--- config.mk ---
export PLATFORM = ihp-sg13g2
export DESIGN_NAME = seg7_scan_decoder
export DESIGN_NICKNAME = d
export VERILOG_FILES = /design/src/rtl/seg7_scan_decoder.sv
export SDC_FILE = /design/constraint.sdc
export NUM_CORES = 1
export LEC_CHECK = 0
export BUFFER_PORTS_ARGS = -buffer_cell sg13g2_buf_2
export CORE_MARGIN = 20
export CORE_UTILIZATION = 45
export CTS_CLUSTER_SIZE = 7
export DETAILED_ROUTE_END_ITERATION = 16
export PLACE_DENSITY = 0.75
export SETUP_SLACK_MARGIN = 0.3
export SYNTH_ARGS = -nofsm -noshare
export SYNTH_HDL_FRONTEND = slang
export SYNTH_SLANG_ARGS = --single-unit
--- constraint.sdc ---
create_clock -name clk -period 1.9 [get_ports clk]
set_clock_uncertainty 0.2 [all_clocks]
set_input_delay 0.38 -clock clk [delete_from_list [all_inputs] [get_ports clk]]
set_output_delay 0.38 -clock clk [all_outputs]
set_load 0.01 [all_outputs]
--- src/rtl/seg7_scan_decoder.sv ---
// seg7_scan_decoder: watches a multiplexed active-high 7-segment bus and
// recovers the hex nibble shown on each digit. A digit is captured once its
// {an,seg} pattern has been stable long enough; a frame is published once
// every digit has been captured, or dropped after a long quiet spell.
//
// Output handshake: frame_valid and timeout are one-cycle strobes with no
// ready/backpressure. value/digit_err change only in the cycle frame_valid
// is high and hold their contents otherwise.
module seg7_scan_decoder #(
    parameter int NUM_DIGITS  = 4,
    parameter int STABLE_CYC  = 4,
    parameter int TIMEOUT_CYC = 4096
) (
    input  logic                    clk,
    input  logic                    rst_n,
    input  logic [6:0]              seg_in,
    input  logic [NUM_DIGITS-1:0]   an_in,
    output logic [4*NUM_DIGITS-1:0] value,
    output logic [NUM_DIGITS-1:0]   digit_err,
    output logic                    frame_valid,
    output logic                    timeout,
    output logic [1:0]              fsm_state
);

    localparam int CW = $clog2(STABLE_CYC + 1);
    localparam int TW = $clog2(TIMEOUT_CYC + 1);
    localparam logic [CW-1:0] CNT_MAX  = CW'(STABLE_CYC);
    localparam logic [CW-1:0] CNT_HIT  = CW'(STABLE_CYC - 1);
    localparam logic [TW-1:0] IDLE_MAX = TW'(TIMEOUT_CYC);
    localparam logic [TW-1:0] IDLE_HIT = TW'(TIMEOUT_CYC - 1);
    localparam logic [NUM_DIGITS-1:0] ALL_SEEN = {NUM_DIGITS{1'b1}};

    typedef enum logic [1:0] {
        IDLE    = 2'd0,
        COLLECT = 2'd1,
        PUBLISH = 2'd2
    } state_t;

    state_t state;
    state_t state_nx;

    logic [6:0]              seg_s1, seg_s2;
    logic [NUM_DIGITS-1:0]   an_s1, an_s2;
    logic [CW-1:0]           cnt;
    logic [4*NUM_DIGITS-1:0] shadow;
    logic [NUM_DIGITS-1:0]   err_sh;
    logic [NUM_DIGITS-1:0]   seen;
    logic [TW-1:0]           idle_cnt;

    logic                    change_next;
    logic                    one_hot;
    logic                    capture;
    logic [NUM_DIGITS-1:0]   cap_mask;
    logic [3:0]              dec_nib;
    logic                    dec_bad;
    logic                    all_seen_nx;
    logic                    drop;
    logic                    publish;

    // Exact-match glyph lookup; anything that is not a hex glyph decodes to 0 and is flagged.
    function automatic logic [4:0] decode_glyph(input logic [6:0] s);
        logic [4:0] r;
        case (s)
            7'b1111110: r = 5'h00;
            7'b0110000: r = 5'h01;
            7'b1101101: r = 5'h02;
            7'b1111001: r = 5'h03;
            7'b0110011: r = 5'h04;
            7'b1011011: r = 5'h05;
            7'b1011111: r = 5'h06;
            7'b1110000: r = 5'h07;
            7'b1111111: r = 5'h08;
            7'b1111011: r = 5'h09;
            7'b1110111: r = 5'h0A;
            7'b0011111: r = 5'h0B;
            7'b1001110: r = 5'h0C;
            7'b0111101: r = 5'h0D;
            7'b1001111: r = 5'h0E;
            7'b1000111: r = 5'h0F;
            default:    r = 5'h10;
        endcase
        return r;
    endfunction

    // Two-flop synchroniser for the asynchronous display bus.
    always_ff @(posedge clk or negedge rst_n) begin
        if (!rst_n) begin
            seg_s1 <= '0;
            seg_s2 <= '0;
            an_s1  <= '0;
            an_s2  <= '0;
        end else begin
            seg_s1 <= seg_in;
            seg_s2 <= seg_s1;
            an_s1  <= an_in;
            an_s2  <= an_s1;
        end
    end

    // Stability detect and capture qualification on the synchronised copy.
    // change_next compares the value about to enter seg_s2/an_s2 with the
    // current one, so cnt tracks how long the synced pattern has held.
    always_comb begin
        change_next = ({an_s1, seg_s1} != {an_s2, seg_s2});
        one_hot     = (an_s2 != '0) && ((an_s2 & (an_s2 - NUM_DIGITS'(1))) == '0);
        capture     = !change_next && (cnt == CNT_HIT) && one_hot;
        cap_mask    = capture ? an_s2 : '0;
        {dec_bad, dec_nib} = decode_glyph(seg_s2);
    end

    // Stability counter: clears on any change, saturates so each stable period captures once.
    always_ff @(posedge clk or negedge rst_n) begin
        if (!rst_n) begin
            cnt <= '0;
        end else if (change_next) begin
            cnt <= '0;
        end else if (cnt != CNT_MAX) begin
            cnt <= cnt + CW'(1);
        end
    end

    // FSM state register.
    always_ff @(posedge clk or negedge rst_n) begin
        if (!rst_n) begin
            state <= IDLE;
        end else begin
            state <= state_nx;
        end
    end

    // FSM next-state logic.
    always_comb begin
        state_nx = state;
        case (state)
            IDLE: begin
                if (capture) begin
                    state_nx = (cap_mask == ALL_SEEN) ? PUBLISH : COLLECT;
                end
            end
            COLLECT: begin
                if (all_seen_nx) begin
                    state_nx = PUBLISH;
                end else if (drop) begin
                    state_nx = IDLE;
                end
            end
            PUBLISH: state_nx = COLLECT;
            default: state_nx = IDLE;
        endcase
    end

    // FSM output decode: publish strobe, partial-frame drop, debug state.
    always_comb begin
        all_seen_nx = ((seen | cap_mask) == ALL_SEEN);
        drop        = (state == COLLECT) && !capture && (idle_cnt == IDLE_HIT);
        publish     = (state == PUBLISH);
        fsm_state   = state;
    end

    // Frame datapath: shadow capture, seen tracking, idle timer and published outputs.
    always_ff @(posedge clk or negedge rst_n) begin
        if (!rst_n) begin
            shadow      <= '0;
            err_sh      <= '0;
            seen        <= '0;
            idle_cnt    <= '0;
            value       <= '0;
            digit_err   <= '0;
            frame_valid <= 1'b0;
            timeout     <= 1'b0;
        end else begin
            frame_valid <= publish;
            timeout     <= drop;

            for (int k = 0; k < NUM_DIGITS; k++) begin
                if (cap_mask[k]) begin
                    shadow[4*k +: 4] <= dec_nib;
                    err_sh[k]        <= dec_bad;
                end
            end

            case (state)
                COLLECT: seen <= drop ? '0 : (seen | cap_mask);
                default: seen <= cap_mask;
            endcase

            if (capture || drop || (state == IDLE)) begin
                idle_cnt <= '0;
            end else if (idle_cnt != IDLE_MAX) begin
                idle_cnt <= idle_cnt + TW'(1);
            end

            if (publish) begin
                value     <= shadow;
                digit_err <= err_sh;
            end
        end
    end

endmodule

==> flow_summary.json, run 1 <==
{
  "fill_cells": 736,
  "die_x_um": 162,
  "path_clk_slew_ps": 30,
  "start_util_pct": 47.1,
  "setup_viol": 0,
  "wl_metal3_um": 4100,
  "irDropWorstVdd_mv": 15.8,
  "startpoint_type": "flop",
  "grt_util_all_layers_pct": 5.15,
  "clock_sinks": 86,
  "ys_types": 32,
  "drive_gt1_share_pct": 20.1,
  "whs_ps": 13.0,
  "syn_nets": 320,
  "netlist_area_um2": 6700,
  "timing.rr.end": "shadow[8]$_DFFE_PN0P_",
  "core_area_um2": 14200,
  "reg2reg_depth": 7,
  "grt_max_degree": 17,
  "end_kind": "flop",
  "powerDensity_nw_per_um2": 467,
  "rrSetupSlack_ps": 380,
  "ant_nets": 0,
  "antenna_found_initial": 0,
  "yosysWarnings": 1,
  "reg2reg_from": "seg_s2[3]$_DFF_PN0_",
  "antennaDiodeCount": 0,
  "synth-seq-cells": 86,
  "clockBufferDepth": 2,
  "dr.pass1.iters": 4,
  "io_buffers": 36,
  "fin_area_um2": 7870,
  "nWellTaps": 0,
  "dpl.hpwl_um": 7060,
  "wl_per_cell_um": 23.3,
  "worstSetupPathType": "reg2reg",
  "avgViaCountPerCell": 5.85,
  "synthCells": 307,
  "drt_iter0_markers": 116,
  "num-nets-final": 418,
  "drv_fanout": 1,
  "failed_checks": "max-fanout violations",
  "cts_tree": "done",
  "fin_crit_ps": 1520,
  "worstPathRequired_ps": 1920,
  "status": "complete, but fails checks",
  "worst_pin_slew_ps": 330,
  "maxCapViolations": 0,
  "syn_area_per_cell_um2": 21.8,
  "maxSlewHeadroom_pct": 86.9,
  "grt_setup_unrepaired": "yes",
  "rows": 31,
  "clockRootBuffer": "buf_4",
  "crit_path_end": "shadow[8]$_DFFE_PN0P_",
  "drv_slew": 0,
  "cp.arrival_ps": 1540,
  "grt_pass1_vias": 2488,
  "cp_max_fo": 6,
  "dieArea_um2": 26300,
  "period_share_pct": 80.1,
  "hp-class": "reg2reg",
  "top_layer": "Metal4",
  "drc": 0,
  "place_area_um2": 7100,
  "htreeDepth": 4,
  "p_leak_uw": 0.451,
  "grt_pass1_wl_um": 15300,
  "hold_viol": 0,
  "insertion_delay_ps": 340,
  "wl_metal2_um": 5260,
  "finalPower_uw": 3680,
  "numCtsBuffers": 17,
  "seq_area_frac_synth_pct": 62.9,
  "gr-total-overflow": 0,
  "crit_path_start": "seg_s2[3]$_DFF_PN0_",
  "die_h_um": 162,
  "syn_to_final_growth_pct": 17.4,
  "num_io_pins": 37,
  "dr_wl_metal4_um": 250,
  "maxClockFrequency_mhz": 657,
  "wl_um": 9610,
  "tns_ps": 0,
  "gp_congestion": 0.493,
  "vias": 2414
}
==> synth_stat cells <==
cell type | count | area share, %
buf_8 | 1 | 0.35
nor2b_1 | 10 | 1.4
nand2b_1 | 4 | 0.54
nor4_1 | 3 | 0.49
and3_1 | 1 | 0.19
buf_4 | 2 | 0.43
nor2_1 | 25 | 2.7
nor3_2 | 1 | 0.24
and2_1 | 7 | 0.95
nor3_1 | 5 | 0.68
or2_2 | 1 | 0.16
xor2_1 | 7 | 1.5
o21ai_1 | 14 | 1.9
nand2_1 | 18 | 1.9
inv_1 | 11 | 0.89
a21o_1 | 4 | 0.76
mux2_1 | 32 | 8.7
buf_16 | 1 | 0.68
xnor2_1 | 18 | 3.9
a21oi_1 | 8 | 1.1
nand4_1 | 8 | 1.3
nand3_1 | 13 | 1.8
and4_1 | 2 | 0.43
a22oi_1 | 6 | 0.97
or2_1 | 2 | 0.27
or3_1 | 1 | 0.19
nor2_2 | 1 | 0.16
buf_1 | 6 | 0.65
dfrbpq_1 | 86 | 63
mux2_2 | 4 | 1.2
buf_2 | 3 | 0.41
nand3b_1 | 2 | 0.38
==> critical path, cell delays in order (launching register included) <==
cell,delay [ps]
dfrbpq_2,210
buf_1,130
or2_1,170
o21ai_1,100
nand2_1,70
a21o_1,120
o21ai_1,220
mux2_2,180
==> layer usage <==
layer | vias to the layer above | track usage (%)
Metal1 | 1335 | -
Metal2 | 1030 | 13.3
Metal3 | 49 | 7.93
Metal4 | 0 | 0
Metal5 | - | 0
==> power breakdown <==
group | switching [uW] | total, uW | internal [uW]
combinational | 55.0 | 105 | 49.5
sequential | 15.4 | 2470 | 2460
clock | 449 | 1100 | 651
==> stage by stage <==
step,utilization (%),std cells,worst slack (ps)
6_report,55.3,413,379
5_1_grt,55.3,413,269
4_1_cts,54.4,403,303
3_5_place_dp,49.9,362,175
3_3_place_gp,49.8,361,231
2_1_floorplan,-,307,374
==> cells in the final DEF, fill, tap and decap left out, types with 13 or more instances in the layout <==
master / synthesis / routed
xnor2_1: 18 / 18
nand2_1: 18 / 18
dfrbpq_1: 86 / 75
buf_2: 3 / 44
o21ai_1: 14 / 14
mux2_1: 32 / 32
buf_1: 6 / 35
inv_1: 11 / 21
nand3_1: 13 / 13
buf_8: 1 / 16
nor2_1: 25 / 24
==> registers in the layout, summed over array words and instances (netlist names) <==
name,cells
an_s1,4
an_s2,4
cnt,3
digit_err,4
err_sh,4
frame_valid,1
fsm_state,2
idle_cnt,13
seen,4
seg_s1,7
seg_s2,7
shadow,16
timeout,1
value,16
==> logic make-up after synthesis <==
kind of cell	share of synthesized area, %
AOI/OAI and AO/OA	4.71
xor gates and xnor gates	5.41
buffers and inverters	3.41
DFF	62.9
muxes	9.85
and+or+nand+nor	13.8
==> worst min-delay path by stage <==
stage / from / to / cells past startpoint
floorplan: an_s1[0]$_DFF_PN0_ / an_s2[0]$_DFF_PN0_ / 0
global placement: seg_s1[6]$_DFF_PN0_ / seg_s2[6]$_DFF_PN0_ / 0
detailed placement: seg_s1[6]$_DFF_PN0_ / seg_s2[6]$_DFF_PN0_ / 0
CTS: seg_s1[6]$_DFF_PN0_ / seg_s2[6]$_DFF_PN0_ / 0
global route: seg_s1[6]$_DFF_PN0_ / seg_s2[6]$_DFF_PN0_ / 0
finish: seg_s1[6]$_DFF_PN0_ / seg_s2[6]$_DFF_PN0_ / 0
==> repair_timing <==
| action | CTS | global route |
|---|---|---|
| gates cloned | 0 | 0 |
| setup buffers | 3 | 10 |
| pin swaps | 3 | 8 |
| hold buffers | 11 | 0 |
| resized for setup | 1 | 19 |
| endpoints found under the hold margin | 11 | 0 |
| endpoints found under the setup margin | 19 | 33 |
==> final cells by class <==
class	instances	area, um2	area share, %
flip-flops and latches	86	4230	53.8
clock buffers	17	392	4.98
repair buffers	92	862	11.0
inverters	11	59.9	0.761
multi-input cells	197	2270	28.8
clock inverters	10	54.4	0.692
No activity file was read; power rests on OpenSTA's default activity.
==> run 2: changes to the inputs <==
==> constraint.sdc (replaced) <==
create_clock -name clk -period 1.57 [get_ports clk]
set_clock_uncertainty 0.2 [all_clocks]
set_input_delay 0.314 -clock clk [delete_from_list [all_inputs] [get_ports clk]]
set_output_delay 0.314 -clock clk [all_outputs]
set_load 0.01 [all_outputs]
==> run 2 against run 1 <==
The flow still finishes with violations (max-fanout violations). Die area is the same. Via count grew 7.0%. Count of clock-buffer cells in the layout grew 5. Design area grew 8.9%. Sequential share of layout area shrank 4.3 points. Clock power grew 26%. Sequential cell count is the same. Sequential power grew 21%. Combinational power grew 56%.
==> flow_summary.json, run 2 (same netlist as run 1, synthesis figures left out) <==
{
  "hp-class": "reg2reg",
  "start_util_pct": 47.1,
  "antennaDiodeCount": 0,
  "slowest_delay_ps": 190,
  "cp_common_cell": "buf_1",
  "end_kind": "flop",
  "htreeDepth": 4,
  "rows": 31,
  "hold_viol": 0,
  "fin_crit_ps": 1520,
  "drive_gt1_share_pct": 29.4,
  "setup_viol": 0,
  "core_area_um2": 14200,
  "startpoint_type": "flop",
  "syn_to_final_growth_pct": 27.8,
  "dieArea_um2": 26300,
  "dr.pass1.iters": 4,
  "dpl.hpwl_um": 7070,
  "seqCellArea_um2": 4240,
  "whs_ps": 16.4,
  "num-nets-final": 459,
  "irDropWorstVdd_mv": 7.37,
  "drv_slew": 0,
  "drv_fanout": 1,
  "grt_max_degree": 17,
  "worstPathRequired_ps": 1590,
  "cts_tree": "done",
  "multiInputGateArea_um2": 2360,
  "dr_wl_metal4_um": 340,
  "cp.arrival_ps": 1540,
  "top_regs": "shadow x16, value x16, idle_cnt x13",
  "antenna_found_initial": 0,
  "avgViaCountPerCell": 5.63,
  "clockBufferDepth": 2,
  "drt_iter0_markers": 171,
  "wl_metal2_um": 5640,
  "gp_congestion": 0.485,
  "worstSetupPathType": "reg2reg",
  "final_cell_mix": "dfrbpq_1 (70), buf_1 (56), buf_2 (56)",
  "grt_setup_unrepaired": "yes",
  "maxClockFrequency_mhz": 659,
  "io_buffers": 36,
  "wl_um": 10300,
  "clockRootBuffer": "buf_4",
  "fill_cells": 665,
  "worst_pin_slew_ps": 220,
  "final_common_cell": "dfrbpq_1",
  "drc": 0,
  "die_h_um": 162,
  "gr-total-overflow": 0,
  "placed_cells": 372,
  "status": "complete, but fails checks",
  "cp_max_fo": 4,
  "ant_nets": 0,
  "period_share_pct": 96.6,
  "die_x_um": 162,
  "num_io_pins": 37,
  "path_clk_slew_ps": 40,
  "insertion_delay_ps": 330,
  "final_cells": 459,
  "vias": 2584,
  "failed_checks": "max-fanout violations",
  "tns_ps": 0,
  "numCtsBuffers": 17,
  "cp_cell_sequence": "and4_1 -> nand4_1 -> buf_1 -> buf_1 -> buf_1 -> buf_1 -> buf_1 -> buf_1 -> buf_1 -> xnor2_1 -> nor2_2",
  "p_leak_uw": 0.425,
  "cpMaxStageDelayCell": "dfrbpq_2",
  "wl_metal3_um": 4320,
  "maxSlewHeadroom_pct": 91.2,
  "wl_per_cell_um": 22.4,
  "maxCapViolations": 0,
  "grt_pass1_wl_um": 16200,
  "powerDensity_nw_per_um2": 530,
  "clock_sinks": 86,
  "grt_util_all_layers_pct": 5.45,
  "nWellTaps": 0,
  "grt_pass1_vias": 2555
}
run 2: power by group:
group	switching (uW)	internal (uW)	total, uW
combinational	79.7	84.6	164
sequential	14.4	2980	2990
clock	565	823	1390
total	659	3880	4540
run 2: per-layer routing:
metal	share of wire [%]	track usage (%)
Metal2	55	14.4
Metal3	42	8.17
Metal4	3.3	0
Metal5	0	0
run 2: worst max-delay path, delay by kind of cell (launching register included):
| family | cells | cell delay (ps) |
|---|---|---|
| buf+inv | 7 | 500 |
| simple gates | 3 | 410 |
| flops | 1 | 190 |
| xor+xnor | 1 | 110 |
run 2: final timing paths:
path                                      endpoint  cells past startpoint  slack (ps)               startpoint
max in group asynchronous        seen[2]$_DFF_PN0_                      4         540                    rst_n
hold reg to reg                 an_s2[3]$_DFF_PN0_                      0          20       an_s1[3]$_DFF_PN0_
min in group asynchronous       an_s2[1]$_DFF_PN0_                      1          40                    rst_n
setup / recovery           idle_cnt[7]$_DFFE_PN0P_                     11          50  idle_cnt[2]$_DFFE_PN0P_
setup reg to reg           idle_cnt[7]$_DFFE_PN0P_                     11          50  idle_cnt[2]$_DFFE_PN0P_
hold / removal                  an_s2[3]$_DFF_PN0_                      0          20       an_s1[3]$_DFF_PN0_
run 2: metrics by stage:
stage | worst slack (ps) | area [um2] | utilization (%) | total power, uW
6_report | 53.1 | 8570 | 60.2 | 4540
5_1_grt | -35.6 | 8570 | 60.2 | 4660
4_1_cts | 127 | 8300 | 58.4 | 4540
3_5_place_dp | 66.9 | 7270 | 51.1 | 3130
3_3_place_gp | 93.3 | 7260 | 51.0 | 3120
2_1_floorplan | 124 | 6780 | - | 3070
run 2: area by class of cell:
| class | count | share of cell area (%) |
|---|---|---|
| clock buffer | 22 | 5.00 |
| timing repair buffer | 133 | 16.6 |
| inverter | 11 | 0.699 |
| multi-input combinational | 197 | 27.5 |
| sequential | 86 | 49.5 |
| clock inverter | 10 | 0.635 |
run 2: what timing repair did:
item	4_1_cts	5_1_grt
hold endpoints to repair	11	0
gates cloned	0	0
pin swaps	16	21
setup buffers	27	17
gates resized for setup	42	22
endpoints found under the setup margin	44	53
hold buffers	11	0
==> run 3: changes to the inputs <==
--- a/config.mk
+++ b/config.mk
@@ -10,6 +10,7 @@
 export CORE_UTILIZATION = 45
 export CTS_CLUSTER_SIZE = 7
 export DETAILED_ROUTE_END_ITERATION = 16
+export MAX_ROUTING_LAYER = Metal4
 export PLACE_DENSITY = 0.75
 export SETUP_SLACK_MARGIN = 0.3
 export SYNTH_ARGS = -nofsm -noshare
==> run 3 against run 2 <==
The flow still finishes with violations (max-fanout violations). Global-route usage is 2.1 points higher. Sequential power hardly changed. Clock power hardly changed. Maximum frequency is 0.28% lower. Non-clock buffer count stayed put. Combinational power hardly changed. Wire length hardly changed. Via count is 0.27% lower.
==> flow_summary.json, run 3 (same netlist as run 1, synthesis figures left out) <==
{
  "status": "complete, but fails checks",
  "failed_checks": "max-fanout violations",
  "htreeDepth": 4,
  "grt_setup_unrepaired": "yes",
  "dieArea_um2": 26300,
  "hold_viol": 0,
  "irDropWorstVdd_mv": 7.32,
  "clockRootBuffer": "buf_4",
  "worst_pin_slew_ps": 220,
  "dr.pass1.iters": 4,
  "rrSetupSlack_ps": 50,
  "grt_max_degree": 17,
  "maxClockFrequency_mhz": 657,
  "clockBufferDepth": 2,
  "drv_slew": 0,
  "final_cells": 459,
  "drc": 0,
  "insertion_delay_ps": 330,
  "hp-class": "reg2reg",
  "core_area_um2": 14200,
  "vias": 2577,
  "gp_congestion": 0.597,
  "io_buffers": 36,
  "period_share_pct": 96.9,
  "grt_pass1_wl_um": 16200,
  "rows": 31,
  "end_kind": "flop",
  "pre_cts_ws_ps": 66.9,
  "drive_gt1_share_pct": 29.4,
  "placed_cells": 372,
  "finalPower_uw": 4540,
  "whs_ps": 15.1,
  "cts_tree": "done",
  "final_common_cell": "dfrbpq_1",
  "maxSlewHeadroom_pct": 91.2,
  "antenna_found_initial": 0,
  "timing.rr.end": "idle_cnt[7]$_DFFE_PN0P_",
  "gr-total-overflow": 0,
  "powerDensity_nw_per_um2": 530,
  "wl_per_cell_um": 22.5,
  "dpl.hpwl_um": 7070,
  "drt_iter0_markers": 175,
  "hp-start": "an_s1[3]$_DFF_PN0_",
  "multiInputGateArea_um2": 2360,
  "min_path_cells": 0,
  "fin_crit_ps": 1520,
  "grt_pass1_vias": 2564,
  "p_leak_uw": 0.425,
  "start_util_pct": 47.1,
  "antennaDiodeCount": 0,
  "cp.arrival_ps": 1540,
  "worstPathRequired_ps": 1590,
  "nWellTaps": 0,
  "numCtsBuffers": 17,
  "top_regs": "shadow x16, value x16, idle_cnt x13",
  "final_core_util_pct": 60.2,
  "die_x_um": 162,
  "clock_sinks": 86,
  "startpoint_type": "flop",
  "hold_end": "an_s2[3]$_DFF_PN0_",
  "seqCellArea_um2": 4240,
  "fill_cells": 665,
  "path_clk_slew_ps": 40,
  "maxCapViolations": 0,
  "worstSetupPathType": "reg2reg",
  "reg2reg_depth": 11,
  "die_h_um": 162,
  "ant_nets": 0,
  "wl_um": 10300,
  "cp_max_fo": 4,
  "reg2reg_from": "idle_cnt[2]$_DFFE_PN0P_",
  "num_io_pins": 37,
  "syn_to_final_growth_pct": 27.8,
  "num-nets-final": 459,
  "grt_util_all_layers_pct": 7.58,
  "final_cell_mix": "dfrbpq_1 (70), buf_1 (56), buf_2 (56)",
  "setup_slack_ps": 48.9,
  "setup_viol": 0,
  "drv_fanout": 1,
  "avgViaCountPerCell": 5.61
}
-- run 3: cell counts in the layout (fill, tap and decap cells not counted) --
No cell type changed its count.
-- run 3: power by group --
part           internal (uW)  total (uW)  switching (uW)
clock                    823        1390             565
combinational           84.6         164            79.6
sequential              2980        2990            14.2
total                   3880        4540             659
-- run 3: per-layer routing --
layer	up-vias	wire length [um]	track usage, %	share of wire (%)
Metal4	0	225	0	2.2
Metal5	-	0	-	0
Metal2	1108	5730	14.4	56
Metal1	1422	-	-	-
Metal3	47	4350	8.15	42
-- run 3: worst max path at each step --
stage | start | end | slack [ps] | cells after the start
finish | idle_cnt[2]$_DFFE_PN0P_ | idle_cnt[7]$_DFFE_PN0P_ | 50 | 11
global route | idle_cnt[2]$_DFFE_PN0P_ | idle_cnt[7]$_DFFE_PN0P_ | -40 | 11
CTS | seg_s1[4]$_DFF_PN0_ | fsm_state[0]$_DFFE_PN0P_ | 130 | 7
detailed placement | idle_cnt[3]$_DFFE_PN0P_ | idle_cnt[1]$_DFFE_PN0P_ | 70 | 8
global placement | seg_s2[5]$_DFF_PN0_ | idle_cnt[0]$_DFFE_PN0P_ | 90 | 8
floorplan | seg_s2[4]$_DFF_PN0_ | fsm_state[0]$_DFFE_PN0P_ | 120 | 9
-- run 3: what timing repair did --
item                       in CTS  in global routing
setup endpoints to repair      44                 53
hold buffers                   11                  0
setup buffers                  27                 17
resized for setup              42                 22
hold endpoints to repair       11                  0
pin swaps                      16                 21
-- run 3: through the flow --
step | area, um2 | setup TNS, ps
floorplan | 6780 | 0
global placement | 7260 | 0
detailed placement | 7270 | 0
CTS | 8300 | 0
global route | 8570 | -68.3
finish | 8570 | 0
-- run 3: worst max-delay path, cell delays in order (launching register included) --
cell	delay, ps
dfrbpq_2	200
and4_1	180
nand4_1	180
buf_1	120
buf_1	70
buf_1	60
buf_1	60
buf_1	60
buf_1	60
buf_1	70
xnor2_1	110
nor2_2	50
-- run 3: area by class of cell --
class | count | area share [%]
clock buffer | 22 | 5.00
clock inverter | 10 | 0.635
inverter | 11 | 0.699
multi-input combinational | 197 | 27.5
sequential | 86 | 49.5
timing repair buffer | 133 | 16.6
